This run uses the IHP SG13G2 PDK with a modified .lib file. The gates' delay, capacitance and power values were changed, so the results differ from those of the original IHP SG13G2. The other PDK files (.lef, .gds, wire RC) are unchanged.

File: config.mk
export PLATFORM = ihp-sg13g2
export DESIGN_NAME = intseq_flat
export DESIGN_NICKNAME = d
export VERILOG_FILES = /design/src/rtl/intseq_if.sv /design/src/rtl/intseq.sv /design/src/flat_wrapper.sv
export SDC_FILE = /design/constraint.sdc
export NUM_CORES = 1
export LEC_CHECK = 0
export BUFFER_PORTS_ARGS = -buffer_cell sg13g2_buf_4
export CAP_MARGIN = 20
export CORE_AREA = 24 24 87 90
export CTS_CLUSTER_SIZE = 5
export DETAILED_ROUTE_END_ITERATION = 10
export DIE_AREA = 0 0 111 114
export HOLD_SLACK_MARGIN = 0.1
export LIB_FILES = /design/modified/sg13g2_stdcell_typ_1p20V_25C.lib
export PLACE_DENSITY = 0.66
export SYNTH_ARGS = -nofsm -noshare
export SYNTH_HDL_FRONTEND = slang
export SYNTH_SLANG_ARGS = --single-unit
export TNS_END_PERCENT = 1
File: constraint.sdc
create_clock -name CLOCK -period 1.1 [get_ports CLOCK]
set_input_delay 0.165 -clock CLOCK [delete_from_list [all_inputs] [get_ports CLOCK]]
set_output_delay 0.165 -clock CLOCK [all_outputs]
set_load 0.02 [all_outputs]
File: src/rtl/intseq_if.sv
// Interrupt sequencer bus: device requests, PSW/microsequencer handshake and vector output.
// Optional mask-write signals D/MWE exist only when INTSEQ_INTMASK_EN is defined.
interface intseq_if #(
  parameter int unsigned NIRQ = 8
);
  logic [NIRQ-1:0] IRQ;
  logic            IE;
  logic            FETCH;
  logic            INTACK;
  logic            VRE;
`ifdef INTSEQ_INTMASK_EN
  logic [15:0]     D;
  logic            MWE;
`endif
  logic            INTREQ;
  logic            IECLR;
  logic [NIRQ-1:0] IRQACK;
  logic            ACTIVE;
  logic [15:0]     Q;

  modport master (
    output IRQ, IE, FETCH, INTACK, VRE,
`ifdef INTSEQ_INTMASK_EN
    output D, MWE,
`endif
    input  INTREQ, IECLR, IRQACK, ACTIVE, Q
  );

  modport slave (
    input  IRQ, IE, FETCH, INTACK, VRE,
`ifdef INTSEQ_INTMASK_EN
    input  D, MWE,
`endif
    output INTREQ, IECLR, IRQACK, ACTIVE, Q
  );
endinterface

File: src/rtl/intseq.sv
// Interrupt sequencer: priority arbitration, trap request, IE clear, device ack and vector delivery.
// Optional macro INTSEQ_INTMASK_EN adds a software-writable per-line request mask.
module intseq #(
  parameter int unsigned NIRQ  = 8,
  parameter logic [15:0] VBASE = 16'h0010
) (
  input logic   CLOCK,
  input logic   RESET,
  intseq_if.slave bus
);

  localparam int unsigned LW = (NIRQ > 1) ? $clog2(NIRQ) : 1;

  typedef enum logic [1:0] {IDLE, PEND, ACK, VECT} state_t;

  state_t          state_q, state_d;
  logic [LW-1:0]   vlvl_q;
  logic [LW-1:0]   lvl;
  logic [NIRQ-1:0] mask;
  logic [NIRQ-1:0] ereq;
  logic            any_req;
  logic            intreq_q, ieclr_q, active_q;
  logic [NIRQ-1:0] irqack_q;
  logic [15:0]     vec;

`ifdef INTSEQ_INTMASK_EN
  logic [NIRQ-1:0] mask_q;
  logic            d_unused;

  // Mask write takes effect for arbitration from the following cycle
  always_ff @(posedge CLOCK) begin
    if (RESET)        mask_q <= '1;
    else if (bus.MWE) mask_q <= bus.D[NIRQ-1:0];
  end

  assign mask     = mask_q;
  assign d_unused = ^bus.D;
`else
  assign mask = '1;
`endif

  assign ereq    = bus.IRQ & mask;
  assign any_req = |ereq;

  // Highest set bit of the effective request vector wins
  always_comb begin
    lvl = '0;
    for (int unsigned i = 0; i < NIRQ; i++) begin
      if (ereq[i]) lvl = LW'(i);
    end
  end

  always_comb begin
    state_d = state_q;
    case (state_q)
      IDLE: if (bus.IE && any_req) state_d = PEND;
      PEND: begin
        if (!bus.IE || !any_req)           state_d = IDLE;
        else if (bus.FETCH && bus.INTACK)  state_d = ACK;
      end
      ACK:  state_d = VECT;
      VECT: if (bus.VRE) state_d = IDLE;
      default: state_d = IDLE;
    endcase
  end

  // Outputs are registered decodes of the next state, so they depend on state only
  always_ff @(posedge CLOCK) begin
    if (RESET) begin
      state_q  <= IDLE;
      vlvl_q   <= '0;
      intreq_q <= 1'b0;
      ieclr_q  <= 1'b0;
      active_q <= 1'b0;
      irqack_q <= '0;
    end else begin
      state_q  <= state_d;
      if (state_q == PEND && state_d == ACK) vlvl_q <= lvl;
      intreq_q <= (state_d == PEND);
      ieclr_q  <= (state_d == ACK);
      active_q <= (state_d == ACK) || (state_d == VECT);
      irqack_q <= (state_d == ACK) ? (NIRQ'(1) << lvl) : '0;
    end
  end

  assign vec = VBASE + 16'({vlvl_q, 2'b00});

  assign bus.INTREQ = intreq_q;
  assign bus.IECLR  = ieclr_q;
  assign bus.IRQACK = irqack_q;
  assign bus.ACTIVE = active_q;
  assign bus.Q      = (state_q == VECT && bus.VRE) ? vec : 16'h0000;

endmodule

File: src/flat_wrapper.sv
// flat-port wrapper written by rule: the top's interface ports become plain ports
module intseq_flat 
#(
  parameter int unsigned NIRQ  = 8,
  parameter logic [15:0] VBASE = 16'h0010
)
  (CLOCK, RESET, bus_IRQ, bus_IE, bus_FETCH, bus_INTACK, bus_VRE, bus_INTREQ, bus_IECLR, bus_IRQACK, bus_ACTIVE, bus_Q);
  intseq_if #(.NIRQ(NIRQ)) bus_i ();
  input logic CLOCK;
  input logic RESET;
  input wire logic [$bits(bus_i.IRQ)-1:0] bus_IRQ;
  input wire logic [$bits(bus_i.IE)-1:0] bus_IE;
  input wire logic [$bits(bus_i.FETCH)-1:0] bus_FETCH;
  input wire logic [$bits(bus_i.INTACK)-1:0] bus_INTACK;
  input wire logic [$bits(bus_i.VRE)-1:0] bus_VRE;
  output wire logic [$bits(bus_i.INTREQ)-1:0] bus_INTREQ;
  output wire logic [$bits(bus_i.IECLR)-1:0] bus_IECLR;
  output wire logic [$bits(bus_i.IRQACK)-1:0] bus_IRQACK;
  output wire logic [$bits(bus_i.ACTIVE)-1:0] bus_ACTIVE;
  output wire logic [$bits(bus_i.Q)-1:0] bus_Q;
  assign bus_i.IRQ = bus_IRQ;
  assign bus_i.IE = bus_IE;
  assign bus_i.FETCH = bus_FETCH;
  assign bus_i.INTACK = bus_INTACK;
  assign bus_i.VRE = bus_VRE;
  assign bus_INTREQ = bus_i.INTREQ;
  assign bus_IECLR = bus_i.IECLR;
  assign bus_IRQACK = bus_i.IRQACK;
  assign bus_ACTIVE = bus_i.ACTIVE;
  assign bus_Q = bus_i.Q;
  intseq #(.NIRQ(NIRQ), .VBASE(VBASE)) u_core (.CLOCK(CLOCK), .RESET(RESET), .bus(bus_i));
endmodule
File: ihp-sg13g2_excerpts/config.mk
# From ihp-sg13g2/config.mk (excerpt)
# The design's config.mk overrides what is set with ?=.
export DONT_USE_CELLS += \
sg13g2_lgcp_1 \
sg13g2_sighold \
sg13g2_slgcp_1 \
sg13g2_dfrbp_2
export IO_PLACER_V ?= Metal2
export IO_PLACER_H ?= Metal3
export MIN_ROUTING_LAYER    ?= Metal2
export MAX_ROUTING_LAYER    ?= Metal5
File: ihp-sg13g2_excerpts/tech.lef
# From ihp-sg13g2/lef/sg13g2_tech.lef (excerpt)
LAYER Metal1
  TYPE ROUTING ;
  DIRECTION HORIZONTAL ;
  PITCH 0.42 ;
  WIDTH 0.16 ;
END Metal1
LAYER Metal2
  TYPE ROUTING ;
  DIRECTION VERTICAL ;
  PITCH 0.48 ;
  WIDTH 0.20 ;
END Metal2
LAYER Metal3
  TYPE ROUTING ;
  DIRECTION HORIZONTAL ;
  PITCH 0.42 ;
  WIDTH 0.20 ;
END Metal3
LAYER Metal4
  TYPE ROUTING ;
  DIRECTION VERTICAL ;
  PITCH 0.48 ;
  WIDTH 0.20 ;
END Metal4
LAYER Metal5
  TYPE ROUTING ;
  DIRECTION HORIZONTAL ;
  PITCH 0.42 ;
  WIDTH 0.20 ;
END Metal5
# From ihp-sg13g2/lef/sg13g2_stdcell.lef (excerpt)
SITE CoreSite
  CLASS CORE ;
  SIZE 0.48 BY 3.78 ;
END CoreSite
File: ihp-sg13g2_excerpts/setRC.tcl
# From ihp-sg13g2/setRC.tcl (excerpt)
# kohm/um and pF/um, for estimates until the routed wires are extracted.
set_layer_rc -layer Metal2 -resistance 2.53519E-03 -capacitance 1.69121E-04
set_layer_rc -layer Metal3 -resistance 1.54329E-03 -capacitance 1.82832E-04
set_layer_rc -layer Metal4 -resistance 6.31424E-04 -capacitance 1.66454E-04
set_layer_rc -layer Metal5 -resistance 6.84051E-04 -capacitance 8.57431E-05
set_wire_rc -signal -resistance 2.07259E-03 -capacitance 1.73072E-04
set_wire_rc -clock -resistance 2.48603E-03 -capacitance 1.44812E-04
File: ihp-sg13g2_excerpts/modified/cells.lib
/* Modified .lib (not the original IHP SG13G2 values) */
/* Excerpt of the modified library that the flow read. It holds, for a selection of cell families,
   the type with the most total area after synthesis of the first run. Some cells of the worst setup
   path after synthesis of the first run are included. Delay tables are given for some arcs of that
   path, cut to the rows and columns near its slews and loads. The other tables are samples, cut to
   their first index points. Other cells, attributes and tables are omitted. */
/* /design/modified/sg13g2_stdcell_typ_1p20V_25C.lib (modified) */
library (sg13g2_stdcell_typ_1p20V_25C) {
  delay_model : table_lookup;
  capacitive_load_unit (1,pf);
  leakage_power_unit : "1pW";
  time_unit : "1ns";
  voltage_unit : "1V";
  nom_voltage : 1.2;
  power_lut_template (POWER_7x7ds1) {
    variable_1 : input_transition_time;
    variable_2 : total_output_net_capacitance;
  }
  lu_table_template (TIMING_DELAY_7x7ds1) {
    variable_1 : input_net_transition;
    variable_2 : total_output_net_capacitance;
  }
  power_lut_template (passive_POWER_7x1ds1) {
    variable_1 : input_transition_time;
  }
  cell (sg13g2_a21oi_1) {
    area : 9.072;
    cell_leakage_power : 70.9757;
    pin (Y) {
      direction : "output";
      function : "!((A1*A2)+B1)";
      timing () {
        related_pin : "A2";
        timing_sense : negative_unate;
        timing_type : combinational;
        cell_fall (TIMING_DELAY_7x7ds1) {
          index_1 ("0.0966, 0.174");
          index_2 ("0.001, 0.0234, 0.039");
          values ( \
            "0.11604, 0.280933, 0.384198", \
            "0.146329, 0.332677, 0.440099" \
          );
        }
      }
    }
    pin (A1) {
      direction : "input";
      capacitance : 0.00298378;
    }
    pin (A2) {
      direction : "input";
      capacitance : 0.003019;
    }
    pin (B1) {
      direction : "input";
      capacitance : 0.00284951;
    }
  }
  cell (sg13g2_and2_1) {
    area : 9.072;
    cell_leakage_power : 61.9245;
    pin (X) {
      direction : "output";
      function : "(A*B)";
      timing () {
        related_pin : "A";
        timing_sense : positive_unate;
        timing_type : combinational;
        cell_rise (TIMING_DELAY_7x7ds1) {
          index_1 ("0.0186, 0.0966, 0.174");
          index_2 ("0.001, 0.0234, 0.039");
          values ( \
            "0.0722643, 0.147239, 0.194876", \
            "0.107351, 0.183387, 0.23094", \
            "0.130376, 0.207313, 0.255112" \
          );
        }
      }
    }
    pin (A) {
      direction : "input";
      capacitance : 0.00239001;
    }
    pin (B) {
      direction : "input";
      capacitance : 0.00238395;
    }
  }
  cell (sg13g2_buf_1) {
    area : 7.2576;
    cell_leakage_power : 66.1902;
    pin (X) {
      direction : "output";
      function : "A";
      timing () {
        related_pin : "A";
        timing_sense : positive_unate;
        timing_type : combinational;
        cell_rise (TIMING_DELAY_7x7ds1) {
          index_1 ("0.0186, 0.0966");
          index_2 ("0.001, 0.0234");
          values ( \
            "0.0800184, 0.185657", \
            "0.133589, 0.240257" \
          );
        }
      }
      internal_power () {
        related_pin : "A";
        rise_power (POWER_7x7ds1) {
          index_1 ("0.0186, 0.0966");
          index_2 ("0.001, 0.0234");
          values ( \
            "0.00914307, 0.00979907", \
            "0.00870888, 0.00924658" \
          );
        }
      }
    }
    pin (A) {
      direction : "input";
      capacitance : 0.00226339;
    }
  }
  cell (sg13g2_dfrbpq_1) {
    area : 48.9888;
    cell_leakage_power : 209.312;
    pin (Q) {
      direction : "output";
      function : "IQ";
      timing () {
        related_pin : "CLK";
        timing_sense : non_unate;
        timing_type : rising_edge;
        cell_fall (TIMING_DELAY_7x7ds1) {
          index_1 ("0.0186, 0.0966");
          index_2 ("0.001, 0.0234, 0.039");
          values ( \
            "0.209828, 0.2844, 0.331474", \
            "0.260976, 0.33572, 0.38298" \
          );
        }
      }
    }
    pin (CLK) {
      direction : "input";
      capacitance : 0.00332362;
      internal_power () {
        rise_power (passive_POWER_7x1ds1) {
          index_1 ("0.0186, 0.0966, 0.174");
          values ( \
            "0.0133666, 0.0128992, 0.0129311" \
          );
        }
      }
    }
    pin (D) {
      direction : "input";
      capacitance : 0.00170354;
    }
    pin (RESET_B) {
      direction : "input";
      capacitance : 0.00610399;
    }
    ff (IQ,IQN) {
      clear : "RESET_B'";
      clocked_on : "CLK";
      next_state : "D";
    }
  }
  cell (sg13g2_inv_1) {
    area : 5.4432;
    cell_leakage_power : 33.3917;
    pin (Y) {
      direction : "output";
      function : "!(A)";
      timing () {
        related_pin : "A";
        timing_sense : negative_unate;
        timing_type : combinational;
        cell_rise (TIMING_DELAY_7x7ds1) {
          index_1 ("0.0186, 0.0966, 0.174");
          index_2 ("0.001, 0.0234");
          values ( \
            "0.0228268, 0.0942356", \
            "0.0442151, 0.141391", \
            "0.0548998, 0.178743" \
          );
        }
      }
    }
    pin (A) {
      direction : "input";
      capacitance : 0.00352696;
    }
  }
  cell (sg13g2_nand2_1) {
    area : 7.2576;
    cell_leakage_power : 53.6221;
    pin (Y) {
      direction : "output";
      function : "!(A*B)";
    }
    pin (A) {
      direction : "input";
      capacitance : 0.00274163;
    }
    pin (B) {
      direction : "input";
      capacitance : 0.00282921;
    }
  }
  cell (sg13g2_nand2b_1) {
    area : 9.072;
    pin (Y) {
      direction : "output";
      function : "!(!A_N*B)";
      timing () {
        related_pin : "A_N";
        timing_sense : positive_unate;
        timing_type : combinational;
        cell_fall (TIMING_DELAY_7x7ds1) {
          index_1 ("0.0186, 0.0966, 0.174, 0.3294");
          index_2 ("0.001, 0.0234");
          values ( \
            "0.0714213, 0.180902", \
            "0.108138, 0.218295", \
            "0.130918, 0.241413", \
            "0.162622, 0.274365" \
          );
        }
      }
    }
    pin (A_N) {
      direction : "input";
      capacitance : 0.00213007;
    }
    pin (B) {
      direction : "input";
      capacitance : 0.0028741;
    }
  }
  cell (sg13g2_nor2_2) {
    area : 10.8864;
    pin (Y) {
      direction : "output";
      function : "!(A+B)";
      timing () {
        related_pin : "A";
        timing_sense : negative_unate;
        timing_type : combinational;
        cell_rise (TIMING_DELAY_7x7ds1) {
          index_1 ("0.0186, 0.0966, 0.174, 0.3294");
          index_2 ("0.001, 0.0234");
          values ( \
            "0.0504251, 0.13594", \
            "0.080292, 0.175229", \
            "0.0954757, 0.205734", \
            "0.113461, 0.254058" \
          );
        }
      }
    }
    pin (A) {
      direction : "input";
      capacitance : 0.00539709;
    }
    pin (B) {
      direction : "input";
      capacitance : 0.00521202;
    }
  }
  cell (sg13g2_nor2b_1) {
    area : 9.072;
    cell_leakage_power : 88.5754;
    pin (Y) {
      direction : "output";
      function : "!(A+!B_N)";
      internal_power () {
        related_pin : "B_N";
        rise_power (POWER_7x7ds1) {
          index_1 ("0.0186, 0.0966, 0.174");
          index_2 ("0.001, 0.0234, 0.039");
          values ( \
            "0.00519535, 0.00539451, 0.00538029", \
            "0.00507672, 0.00533164, 0.00544319", \
            "0.00503701, 0.00527115, 0.00527928" \
          );
        }
      }
    }
    pin (A) {
      direction : "input";
      capacitance : 0.00271884;
    }
    pin (B_N) {
      direction : "input";
      capacitance : 0.00210731;
    }
  }
  cell (sg13g2_nor3_1) {
    area : 9.072;
    pin (Y) {
      direction : "output";
      function : "!(A+B+C)";
      timing () {
        related_pin : "B";
        timing_sense : negative_unate;
        timing_type : combinational;
        cell_rise (TIMING_DELAY_7x7ds1) {
          index_1 ("0.0186, 0.0966");
          index_2 ("0.001, 0.0234");
          values ( \
            "0.0913009, 0.345811", \
            "0.123498, 0.382584" \
          );
        }
      }
    }
    pin (A) {
      direction : "input";
      capacitance : 0.00280021;
    }
    pin (B) {
      direction : "input";
      capacitance : 0.0028107;
    }
    pin (C) {
      direction : "input";
      capacitance : 0.00269585;
    }
  }
  cell (sg13g2_o21ai_1) {
    area : 9.072;
    cell_leakage_power : 79.7832;
    pin (Y) {
      direction : "output";
      function : "!((A1+A2)*B1)";
      timing () {
        related_pin : "A1";
        timing_sense : negative_unate;
        timing_type : combinational;
        cell_rise (TIMING_DELAY_7x7ds1) {
          index_1 ("0.0186, 0.0966, 0.174");
          index_2 ("0.001, 0.0234");
          values ( \
            "0.0875624, 0.292951", \
            "0.124906, 0.335402", \
            "0.149188, 0.371732" \
          );
        }
      }
    }
    pin (A1) {
      direction : "input";
      capacitance : 0.0043493;
    }
    pin (A2) {
      direction : "input";
      capacitance : 0.00430937;
    }
    pin (B1) {
      direction : "input";
      capacitance : 0.00414042;
    }
  }
  cell (sg13g2_or2_2) {
    area : 10.8864;
    cell_leakage_power : 121.046;
    pin (X) {
      direction : "output";
      function : "(A+B)";
      timing () {
        related_pin : "A";
        timing_sense : positive_unate;
        timing_type : combinational;
        cell_rise (TIMING_DELAY_7x7ds1) {
          index_1 ("0.0186, 0.0966");
          index_2 ("0.001, 0.0468");
          values ( \
            "0.0898795, 0.186552", \
            "0.145965, 0.243675" \
          );
        }
      }
    }
    pin (A) {
      direction : "input";
      capacitance : 0.00343853;
    }
    pin (B) {
      direction : "input";
      capacitance : 0.00319708;
    }
  }
  cell (sg13g2_tiehi) {
    area : 7.2576;
    cell_leakage_power : 23.2264;
    pin (L_HI) {
      direction : "output";
      function : "1";
    }
  }
}
Results with the modified .lib:
Word-level counts from Yosys, hierarchy flattened:

Cells that the tools add are included.

* flip-flop bits (word level): 16
* logic and storage cells: 39
* bits of input ports: 14
* output and inout bits: 27

* reductions and logical operators: 11
* shift-type cells: 1
* eq/ne operators: 6
* $add $sub $neg: 1
* bitwise operators: 1
* mux-type cells: 13

Operators by type and width (number)
* $mux 16: 1
* $mux 2: 6
* $mux 3: 4
* $eq 2x2->1 const B: 4
* $pmux 2 s4: 1
* $reduce_or 8->1: 1
* $shl 1x3->8 const A: 1
* $add 5x5->6 const A: 1
* $eq 2x1->1 const B: 2
* $logic_and 1x1->1: 4
* $logic_not 1->1: 2
* $logic_not 2->1: 1
* $logic_or 1x1->1: 2
* $reduce_or 2->1: 1
* $mux 1: 1
* $not 1->1: 1

Longest topological paths before layout:

Gate-level depths: netlist of the first run.

* word-level depth: 8
* gate-level depth with buffers: 4
* mapped depth without buffers: 4

Worst setup path before layout of the first run:

OpenSTA, ideal clock, no wires.

* path kind: reg2reg
* start point: register u_core.bus.ACTIVE (netlist name)
* end point: register u_core.vlvl_q[1]
* arrival time: 888 ps
* library setup time: 187 ps
* buffers on the path: 0
* data required time: 913 ps
* setup slack: 25 ps
* stages on the path, launching flop included: 5
* period minus slack after synthesis: 1075 ps
* cell sequence: dfrbpq_1 > nand2b_1 > nor2_2 > a21oi_1 > nor3_1

RTL lines
* to (signal assigned): line intseq.sv:78 `if (state_q == PEND && state_d == ACK) vlvl_q <= lvl;`
* to (decl): line intseq.sv:17 `logic [LW-1:0] vlvl_q;`

The excerpt's cells in the synthesized netlist of the first run:

Instances and area
* dfrbpq_1: number 15, area 734.8 sq um
* buf_1: number 12, area 87.1 sq um
* nor2b_1: number 6, area 54.4 sq um
* and2_1: number 5, area 45.4 sq um
* nor3_1: number 5, area 45.4 sq um
* o21ai_1: number 5, area 45.4 sq um
* a21oi_1: number 4, area 36.3 sq um
* nand2_1: number 5, area 36.3 sq um
* nand2b_1: number 3, area 27.2 sq um
* inv_1: number 3, area 16.3 sq um
* nor2_2: number 1, area 10.9 sq um
* or2_2: number 1, area 10.9 sq um
* tiehi: number 1, area 7.3 sq um
* other types (12): number 21, area 237.7 sq um
* total: number 87, area 1395.3 sq um

Cell delays on the worst setup path before layout of the first run:

OpenSTA, ideal clock, no wires.

* path kind: reg2reg
* clock arrival at the launching flip-flop: 0.0000 ns

Arc by arc
* dfrbpq_1: timing arc CLK->Q, transitions rise->fall, input slew 0.0000 ns, fanout 4, load 0.0271 pF, cell delay 0.2834 ns
* nand2b_1: timing arc A_N->Y, transitions fall->fall, input slew 0.1221 ns, fanout 4, load 0.0163 pF, cell delay 0.1912 ns
* nor2_2: timing arc A->Y, transitions fall->rise, input slew 0.1217 ns, fanout 5, load 0.0144 pF, cell delay 0.1452 ns
* a21oi_1: timing arc A2->Y, transitions rise->fall, input slew 0.1312 ns, fanout 1, load 0.0028 pF, cell delay 0.1438 ns
* nor3_1: timing arc B->Y, transitions fall->rise, input slew 0.0801 ns, fanout 1, load 0.0017 pF, cell delay 0.1246 ns

* arrival time: 0.8881 ns
* data required time: 0.9133 ns
* setup slack: 0.0252 ns

Results with the modified .lib:
==> reports/qor.txt, run 1 <==
Worst vdd ir - 2.76 mV
Final net count - 167
Critical Path End Type - primary output
Commonest non-fill, non-tap cells in the layout - 23 x buf_4, 15 x dfrbpq_1, 15 x tiehi, 13 x buf_1, 12 x tielo
Share of cells above drive strength 1 - 31.6%
CTS Sinks - 15
First-pass GRT wire length - 5020 um
Final setup violation count - 20
Slew @ Worst Pin - 0.273 ns
TritonCTS clock tree - built
CP delay by family, top - simple AND/OR/NAND/NOR gates
Filler cells - 224
Final routed DRC violation total - 0
Max incr delay on CP - 0.29 ns
Die Wd - 111 um
P_leak - 50.8 nW
Average wire per standard cell - 22.2 um
Setup TNS Final - -4.23 ns
RSZ-0062 raised after global routing - yes
Synthesized area - 0.00140 mm2
Ys flop type - dfrbpq_1
Post-DRT Antenna Nets - 0
MaxCap Viol Count - 0
Synthesized area per cell - 16.0 um2
Failing checks - setup timing
Worst EP arrival - 1.27 ns
Cell Chain, Critical Path - buf_2 -> and3_2 -> nor2b_2 -> buf_8
Row count - 16
Pwr Density - 610 mW/mm2
Area grow syn2layout - 54.9%
Pins Over Slew Limit - 0
Buffer depth of the longest clock path - 2
Drt pass-1 iters - 3
Period Utilization, post-route - 130%
Grt ovf - 0
Synth Register Bits - 15
Starting Density - 36.7%
Clock transition at the registers of the reported paths - 0.09 ns
DP Cell Count - 141
Vias - 709
Kind of critical path - flop to primary output
Final Worst Setup Slack - -0.332 ns
Synth warn - 1
Post-DR vias/cell - 4.66
Synthesized netlist cell count - 87
Synth area leaders - dfrbpq_1 53%, buf_1 6.2%, nor2b_1 3.9%, nor2_1 3.6%, and2_1 3.3%
Iteration-0 DRC Markers - 45
DIE AREA - 0.0127 mm2
Post-route cell area - 0.00216 mm2
Req. time, crit path - 0.94 ns
Startpoint types - flop
Slowest CP cell - dfrbpq_1
Max-fanout violation count - 0
Final Hold Fails - 0
H-tree levels - 2
Number of global-route vias before repair - 742
Total wire length - 3380 um
Distinct cell type count after synthesis - 25
Hold Path Class - primary input to flop
I/O pin count - 41
Fmax - 698 MHz
DIE HEIGHT - 114 um
Fin cells - 152
Core Footprint - 0.00380 mm2
Worst-path fanout max - 4
Synth area leader - dfrbpq_1
# diodes - 0
Sequential area share after synthesis - 52.7%
GR Util All Layers - 3.89%
Tap Cells - 0
Clock Latency Late Sink - 0.32 ns
Place WS - -0.128 ns
Post-synth top area share - 52.7%
Num CTS Buffers - 5
Detailed placement HPWL - 2760 um
Placed inst area - 0.00199 mm2
Relative slew margins - 89.1%
Port Buffer Count - 28
Largest net degree at the start of global routing - 6
CTS Root Cell - buf_2
RePlAce Congestion - 0.505
Commonest non-fill, non-tap cell in the layout - buf_4
CP Buf/Inv Count - 2
Status - finished, violations left
Initial antenna violation count - 0
Worst clock skew - 0.00633 ns
Min cycle time layout - 1.43 ns
==> power by group <==
group          internal, mW  switching, mW
Clock                 0.146          0.139
Combinational        0.0780         0.0635
Sequential            0.890        0.00239
==> metal layers <==
layer | vias up | routed length [um] | global-route usage, %
Metal1 | 390 | - | -
Metal2 | 313 | 2000 | 10.4
Metal3 | 6 | 1350 | 5.80
Metal4 | 0 | 29 | 0
Metal5 | - | 0 | 0
==> repair_timing <==
action,4_1_cts,5_1_grt
setup buffers,3,0
endpoints found under the setup margin,17,20
pin swaps,3,5
resized for setup,8,4
hold buffers,2,0
hold endpoints to repair,4,0
==> kinds of logic after synthesis <==
family,count (synthesis),synth area share (%)
other cells,2,1.04
buf+inv,15,7.41
compound gates,9,5.85
simple gates,46,33.0
flops,15,52.7
==> synth_stat cells, drive strengths merged (2+ instances only) <==
| library cell | n |
|---|---|
| a21oi | 4 |
| and2 | 5 |
| and4 | 2 |
| buf | 12 |
| dfrbpq | 15 |
| inv | 3 |
| nand2 | 6 |
| nand2b | 3 |
| nand3 | 2 |
| nand3b | 2 |
| nor2 | 8 |
| nor2b | 7 |
| nor3 | 6 |
| nor4 | 2 |
| o21ai | 5 |
| or2 | 2 |
==> worst register-to-register path, stage delays in order (launching register included) <==
cell and delay, ns:
dfrbpq_1 0.29, buf_1 0.15, nand3_1 0.21, nor2_2 0.20
a21oi_1 0.17, nor3_1 0.17
==> area by class of cell <==
cell class | instances | area [um2] | share of cell area (%)
sequential | 15 | 735 | 34.0
timing repair buffer | 46 | 606 | 28.0
multi-input combinational | 55 | 557 | 25.8
tie | 27 | 196 | 9.07
clock buffer | 5 | 45.4 | 2.10
inverter | 3 | 16.3 | 0.756
clock inverter | 1 | 5.44 | 0.252
==> path summary, 6_finish.rpt <==
kind,from,to,slack (ns),cells after the start
worst max-delay path,u_core.bus.ACTIVE,bus_Q[4],-0.33,4
worst min-delay path,bus_IRQ[6],u_core.bus.IRQACK[6],0.17,4
worst max register to register,u_core.state_q[0],u_core.vlvl_q[1],-0.28,5
worst min register to register,u_core.vlvl_q[0],u_core.vlvl_q[0],0.45,2
==> through the flow <==
| stage | hold slack, ns | total power, mW | utilization [%] |
|---|---|---|---|
| global placement | 0.424 | 1.04 | 52.3 |
| global route | 0.119 | 1.37 | 56.8 |
| finish | 0.167 | 1.32 | 56.8 |
| CTS | 0.154 | 1.32 | 56.7 |
| floorplan | 0.242 | 0.981 | - |
| detailed placement | 0.415 | 1.04 | 52.3 |
==> sequential cells by signal (all words and copies together), names as in the netlist <==
signal             count
u_core.state_q         1
u_core.bus.ACTIVE      1
u_core.vlvl_q          3
u_core.bus.IECLR       1
u_core.bus.INTREQ      1
u_core.bus.IRQACK      8
(Power assumes the default switching activity.)
==> inputs of run 2 (changes only) <==
--- a/config.mk
+++ b/config.mk
@@ -7,13 +7,15 @@
 export LEC_CHECK = 0
 export BUFFER_PORTS_ARGS = -buffer_cell sg13g2_buf_4
 export CAP_MARGIN = 20
-export CORE_AREA = 24 24 87 90
+export CELL_PAD_IN_SITES_DETAIL_PLACEMENT = 0
+export CELL_PAD_IN_SITES_GLOBAL_PLACEMENT = 1
+export CORE_MARGIN = 24
+export CORE_UTILIZATION = 31
 export CTS_CLUSTER_SIZE = 5
 export DETAILED_ROUTE_END_ITERATION = 10
-export DIE_AREA = 0 0 111 114
 export HOLD_SLACK_MARGIN = 0.1
 export LIB_FILES = /design/modified/sg13g2_stdcell_typ_1p20V_25C.lib
-export PLACE_DENSITY = 0.66
+export PLACE_DENSITY_LB_ADDON = 0.1
 export SYNTH_ARGS = -nofsm -noshare
 export SYNTH_HDL_FRONTEND = slang
 export SYNTH_SLANG_ARGS = --single-unit
Results with the modified .lib:
==> reports/qor.txt, run 2 (same netlist as run 1, synthesis figures left out) <==
Grt ovf - 0 (unchanged)
Area grow syn2layout - 55.5% (was 54.9%)
Filler cells - 265 (was 224)
Tap Cells - 0 (unchanged)
Max-fanout violation count - 0 (unchanged)
Core Footprint - 0.00429 mm2 (was 0.00380 mm2)
Total wire length - 3250 um (was 3380 um)
Die Wd - 115 um (was 111 um)
Req. time, crit path - 0.94 ns (about the same)
Worst clock skew - 0.0145 ns (was 0.00633 ns)
Period Utilization, post-route - 127% (was 130%)
Clock Latency Late Sink - 0.33 ns (was 0.32 ns)
DIE HEIGHT - 115 um (was 114 um)
Clock transition at the registers of the reported paths - 0.09 ns (about the same)
Port Buffer Count - 28 (unchanged)
Iteration-0 DRC Markers - 33 (was 45)
Vias - 677 (was 709)
P_leak - 62.0 nW (was 50.8 nW)
Worst vdd ir - 3.71 mV (was 2.76 mV)
RePlAce Congestion - 0.486 (was 0.505)
RSZ-0062 raised after global routing - yes (unchanged)
Critical Path End Type - primary output (unchanged)
Number of global-route vias before repair - 740 (was 742)
I/O pin count - 41 (unchanged)
Final Worst Setup Slack - -0.297 ns (was -0.332 ns)
Fmax - 716 MHz (was 698 MHz)
Final Hold Fails - 0 (unchanged)
Max FFs per register - 8 (unchanged)
Row count - 17 (was 16)
Min-delay src - RESET (was bus_IRQ[6])
Initial antenna violation count - 0 (unchanged)
Final setup violation count - 18 (was 20)
Pins Over Slew Limit - 0 (unchanged)
Commonest non-fill, non-tap cell in the layout - buf_4 (unchanged)
Kind of critical path - flop to primary output (unchanged)
Share of cells above drive strength 1 - 28.2% (was 31.6%)
First-pass GRT wire length - 4900 um (was 5020 um)
Hold Slack - 0.161 ns (was 0.167 ns)
Failing checks - setup timing (unchanged)
Register Area - 735 um2 (unchanged)
Detailed placement HPWL - 2740 um (was 2760 um)
Num CTS Buffers - 5 (unchanged)
Relative slew margins - 89.7% (was 89.1%)
H-tree levels - 2 (unchanged)
R2r startpoint - u_core.state_q[0] (unchanged)
Post-DRT Antenna Nets - 0 (unchanged)
Final routed DRC violation total - 0 (unchanged)
GR Util All Layers - 3.68% (was 3.89%)
Commonest non-fill, non-tap cells in the layout - 24 x buf_4, 20 x buf_1, 15 x dfrbpq_1, 15 x tiehi, 12 x tielo (was 23 x buf_4, 15 x dfrbpq_1, 15 x tiehi, 13 x buf_1, 12 x tielo)
Core Util, Final - 50.6% (was 56.8%)
Area occupied by multi-input gates - 552 um2 (was 557 um2)
TritonCTS clock tree - built (unchanged)
Buffer depth of the longest clock path - 2 (unchanged)
Drt pass-1 iters - 4 (was 3)
CTS Root Cell - buf_2 (unchanged)
Final net count - 171 (was 167)
DIE AREA - 0.0132 mm2 (was 0.0127 mm2)
Min cycle time layout - 1.40 ns (was 1.43 ns)
DP Cell Count - 143 (was 141)
Startpoint types - flop (unchanged)
Status - finished, violations left (unchanged)
Worst-path fanout max - 4 (unchanged)
CTS Sinks - 15 (unchanged)
Post-DR vias/cell - 4.34 (was 4.66)
# diodes - 0 (unchanged)
Slew @ Worst Pin - 0.258 ns (was 0.273 ns)
MaxCap Viol Count - 0 (unchanged)
Critical Path Start - u_core.state_q[0] (was u_core.bus.ACTIVE)
Fin cells - 156 (was 152)
Average wire per standard cell - 20.9 um (was 22.2 um)
Hold Path Class - primary input to flop (unchanged)
Pwr Density - 605 mW/mm2 (was 610 mW/mm2)
Worst EP arrival - 1.23 ns (was 1.27 ns)
Starting Density - 32.5% (was 36.7%)
Largest net degree at the start of global routing - 6 (unchanged)
run 2: changes by cell type in the layout (fill, tap and decap cells not counted):
cell     previous run  this run
buf_1              13        20
buf_4              23        24
a21oi_2             2         1
a21oi_1             2         3
buf_8               5         4
buf_2               8         5
run 2: stage by stage:
stage          instance area (um2)  power, mW  TNS, ns  setup WS (ns)
2_1_floorplan                 1580      0.981        0         0.0252
6_report                      2170       1.31    -3.08         -0.297
3_3_place_gp                  2000       1.04   -0.751         -0.140
3_5_place_dp                  2000       1.04   -0.934         -0.128
5_1_grt                       2170       1.36    -5.53         -0.420
4_1_cts                       2140       1.32    -3.33         -0.351
run 2: critical path, stage by stage (launching register included):
cell and delay [ns]:
dfrbpq_1 0.28, buf_1 0.12, and3_2 0.19, nor2b_2 0.16, buf_8 0.15
run 2: path summary, 6_finish.rpt:
kind	end	slack [ns]	cells after the start
worst max-delay path	bus_Q[4]	-0.30	4
worst min register to register	u_core.vlvl_q[0]	0.44	2
worst min-delay path	u_core.bus.IRQACK[7]	0.16	3
worst max register to register	u_core.bus.IRQACK[6]	-0.21	5
run 2: power by group:
part	internal, mW	switching, mW
clock	0.146	0.136
sequential	0.890	0.00185
combinational	0.0783	0.0613
total	1.11	0.199
run 2: what timing repair did:
action,4_1_cts,5_1_grt
hold buffers,2,0
endpoints found under the hold margin,6,0
pin swaps,3,1
endpoints found under the setup margin,17,20
setup buffers,3,2
gates resized for setup,5,2
run 2: per-layer routing:
layer   GRT usage (%)  routed length [um]
Metal5              0                   0
Metal4              0                   6
Metal3           5.94                1450
Metal2           9.19                1790
run 2: layout make-up:
class	instances	share of cell area [%]
Clock buffer	5	2.09
Clock inverter	1	0.251
Inverter	3	0.753
Multi-Input combinational cell	55	25.4
Sequential cell	15	33.9
Tie cell	27	9.03
Timing Repair Buffer	50	28.6
==> inputs of run 3 (changes only) <==
--- a/config.mk
+++ b/config.mk
@@ -5,7 +5,7 @@
 export SDC_FILE = /design/constraint.sdc
 export NUM_CORES = 1
 export LEC_CHECK = 0
-export BUFFER_PORTS_ARGS = -buffer_cell sg13g2_buf_4
+export BUFFER_PORTS_ARGS = -buffer_cell sg13g2_buf_2
 export CAP_MARGIN = 20
 export CELL_PAD_IN_SITES_DETAIL_PLACEMENT = 0
 export CELL_PAD_IN_SITES_GLOBAL_PLACEMENT = 1
Results with the modified .lib:
==> reports/qor.txt, run 3 (same netlist as run 1, synthesis figures left out) <==
Status - finished, violations left (unchanged)
Failing checks - setup timing (unchanged)
H-tree levels - 2 (unchanged)
Max-fanout violation count - 0 (unchanged)
Max FFs per register - 8 (unchanged)
Initial antenna violation count - 0 (unchanged)
Row count - 17 (unchanged)
RSZ-0062 raised after global routing - yes (unchanged)
Register Area - 735 um2 (unchanged)
Fmax - 725 MHz (was 716 MHz)
Slew @ Worst Pin - 0.271 ns (was 0.258 ns)
Num CTS Buffers - 5 (unchanged)
Worst EP arrival - 1.21 ns (was 1.23 ns)
Relative slew margins - 89.2% (was 89.7%)
Kind of critical path - flop to primary output (unchanged)
Number of global-route vias before repair - 746 (was 740)
Area occupied by multi-input gates - 553 um2 (was 552 um2)
Core Footprint - 0.00429 mm2 (unchanged)
Buffer depth of the longest clock path - 2 (unchanged)
Clock transition at the registers of the reported paths - 0.10 ns (was 0.09 ns)
Drt pass-1 iters - 2 (was 4)
Worst-path fanout max - 4 (unchanged)
Commonest non-fill, non-tap cell in the layout - buf_2 (was buf_4)
TritonCTS clock tree - built (unchanged)
Place WS - -0.191 ns (was -0.128 ns)
# diodes - 0 (unchanged)
Vias - 672 (was 677)
Final net count - 169 (was 171)
Pwr Density - 644 mW/mm2 (was 605 mW/mm2)
DIE HEIGHT - 115 um (unchanged)
Largest net degree at the start of global routing - 6 (unchanged)
Worst vdd ir - 2.86 mV (was 3.71 mV)
Period Utilization, post-route - 125% (was 127%)
Min cycle time layout - 1.38 ns (was 1.40 ns)
P_leak - 62.5 nW (was 62.0 nW)
I/O pin count - 41 (unchanged)
Metal3 Wirelength - 1430 um (was 1450 um)
Tot Pwr - 1.29 mW (was 1.31 mW)
Req. time, crit path - 0.94 ns (about the same)
Total wire length - 3130 um (was 3250 um)
CTS Root Cell - buf_2 (unchanged)
Iteration-0 DRC Markers - 44 (was 33)
Tap Cells - 0 (unchanged)
Final routed DRC violation total - 0 (unchanged)
RePlAce Congestion - 0.488 (was 0.486)
GR Util All Layers - 3.54% (was 3.68%)
CP delay by family, top - simple AND/OR/NAND/NOR gates (unchanged)
Slowest CP cell - dfrbpq_1 (unchanged)
Startpoint types - flop (unchanged)
CTS Sinks - 15 (unchanged)
First-pass GRT wire length - 4650 um (was 4900 um)
Pins Over Slew Limit - 0 (unchanged)
Final Worst Setup Slack - -0.280 ns (was -0.297 ns)
Post-route cell area - 0.00200 mm2 (was 0.00217 mm2)
Grt ovf - 0 (unchanged)
Max incr delay on CP - 0.27 ns (was 0.28 ns)
Setup TNS Final - -2.67 ns (was -3.08 ns)
Starting Density - 32.5% (unchanged)
Placed inst area - 0.00187 mm2 (was 0.00200 mm2)
CP Buf/Inv Count - 2 (unchanged)
Clock Latency Late Sink - 0.33 ns (about the same)
Hold Path Class - primary input to flop (unchanged)
Port Buffer Count - 28 (unchanged)
Metal2 WL - 1670 um (was 1790 um)
Commonest non-fill, non-tap cells in the layout - 30 x buf_2, 19 x buf_1, 15 x dfrbpq_1, 15 x tiehi, 12 x tielo (was 24 x buf_4, 20 x buf_1, 15 x dfrbpq_1, 15 x tiehi, 12 x tielo)
Average wire per standard cell - 20.3 um (was 20.9 um)
Area grow syn2layout - 43.6% (was 55.5%)
Filler cells - 289 (was 265)
Detailed placement HPWL - 2670 um (was 2740 um)
Final Hold Fails - 0 (unchanged)
Cell Chain, Critical Path - buf_1 -> and3_2 -> nor2b_1 -> buf_2 (was buf_1 -> and3_2 -> nor2b_2 -> buf_8)
Share of cells above drive strength 1 - 28.6% (was 28.2%)
Post-DRT Antenna Nets - 0 (unchanged)
Worst clock skew - 0.0124 ns (was 0.0145 ns)
Critical Path End Type - primary output (unchanged)
Metal4 WL - 22 um (was 6 um)
DIE AREA - 0.0132 mm2 (unchanged)
Post-DR vias/cell - 4.36 (was 4.34)
Die Wd - 115 um (unchanged)
MaxCap Viol Count - 0 (unchanged)
Final setup violation count - 18 (unchanged)
## run 3: path summary, 6_finish.rpt
kind / startpoint / to / slack, ns / cells past startpoint
min reg2reg: u_core.vlvl_q[0] / u_core.vlvl_q[0] / 0.44 / 2
max: u_core.bus.ACTIVE / bus_Q[4] / -0.28 / 4
min: bus_IRQ[5] / u_core.bus.IRQACK[4] / 0.15 / 3
max reg2reg: u_core.state_q[0] / u_core.bus.IRQACK[6] / -0.17 / 5
## run 3: cell type report
type | count | area share (%)
Sequential cell | 15 | 36.7
Multi-Input combinational cell | 55 | 27.6
Timing Repair Buffer | 48 | 22.6
Tie cell | 27 | 9.78
Clock buffer | 5 | 2.26
Inverter | 3 | 0.815
Clock inverter | 1 | 0.272
## run 3: what timing repair did
action | 4_1_cts | 5_1_grt
setup endpoints to repair | 16 | 20
gates resized for setup | 6 | 0
hold buffers | 1 | 0
setup buffers | 2 | 0
endpoints found under the hold margin | 1 | 0
pin swaps | 4 | 3
## run 3: per-stage QoR
stage / hold slack [ns] / util (%) / std cells
finish: 0.149 / 46.7 / 154
floorplan: 0.242 / - / 112
global route: 0.116 / 46.7 / 154
CTS: 0.129 / 46.7 / 154
global placement: 0.418 / 43.5 / 145
detailed placement: 0.408 / 43.5 / 145
## run 3: per-layer routing
layer   vias up  share of wire [%]  global-route usage, %
Metal5        -                  0                      0
Metal3        6                 46                   5.91
Metal4        0               0.70                      0
Metal1      395                  -                      -
Metal2      271                 53                   8.56
## run 3: worst min-delay path, delay by kind of cell
kind | cells | cell delay, ns
buffers and inverters | 2 | 0.18
and+or+nand+nor | 1 | 0.11
## run 3: where the power goes
group	internal [mW]	switching [mW]
Combinational	0.0568	0.0613
Clock	0.146	0.134
Sequential	0.890	0.00158
Total	1.09	0.197
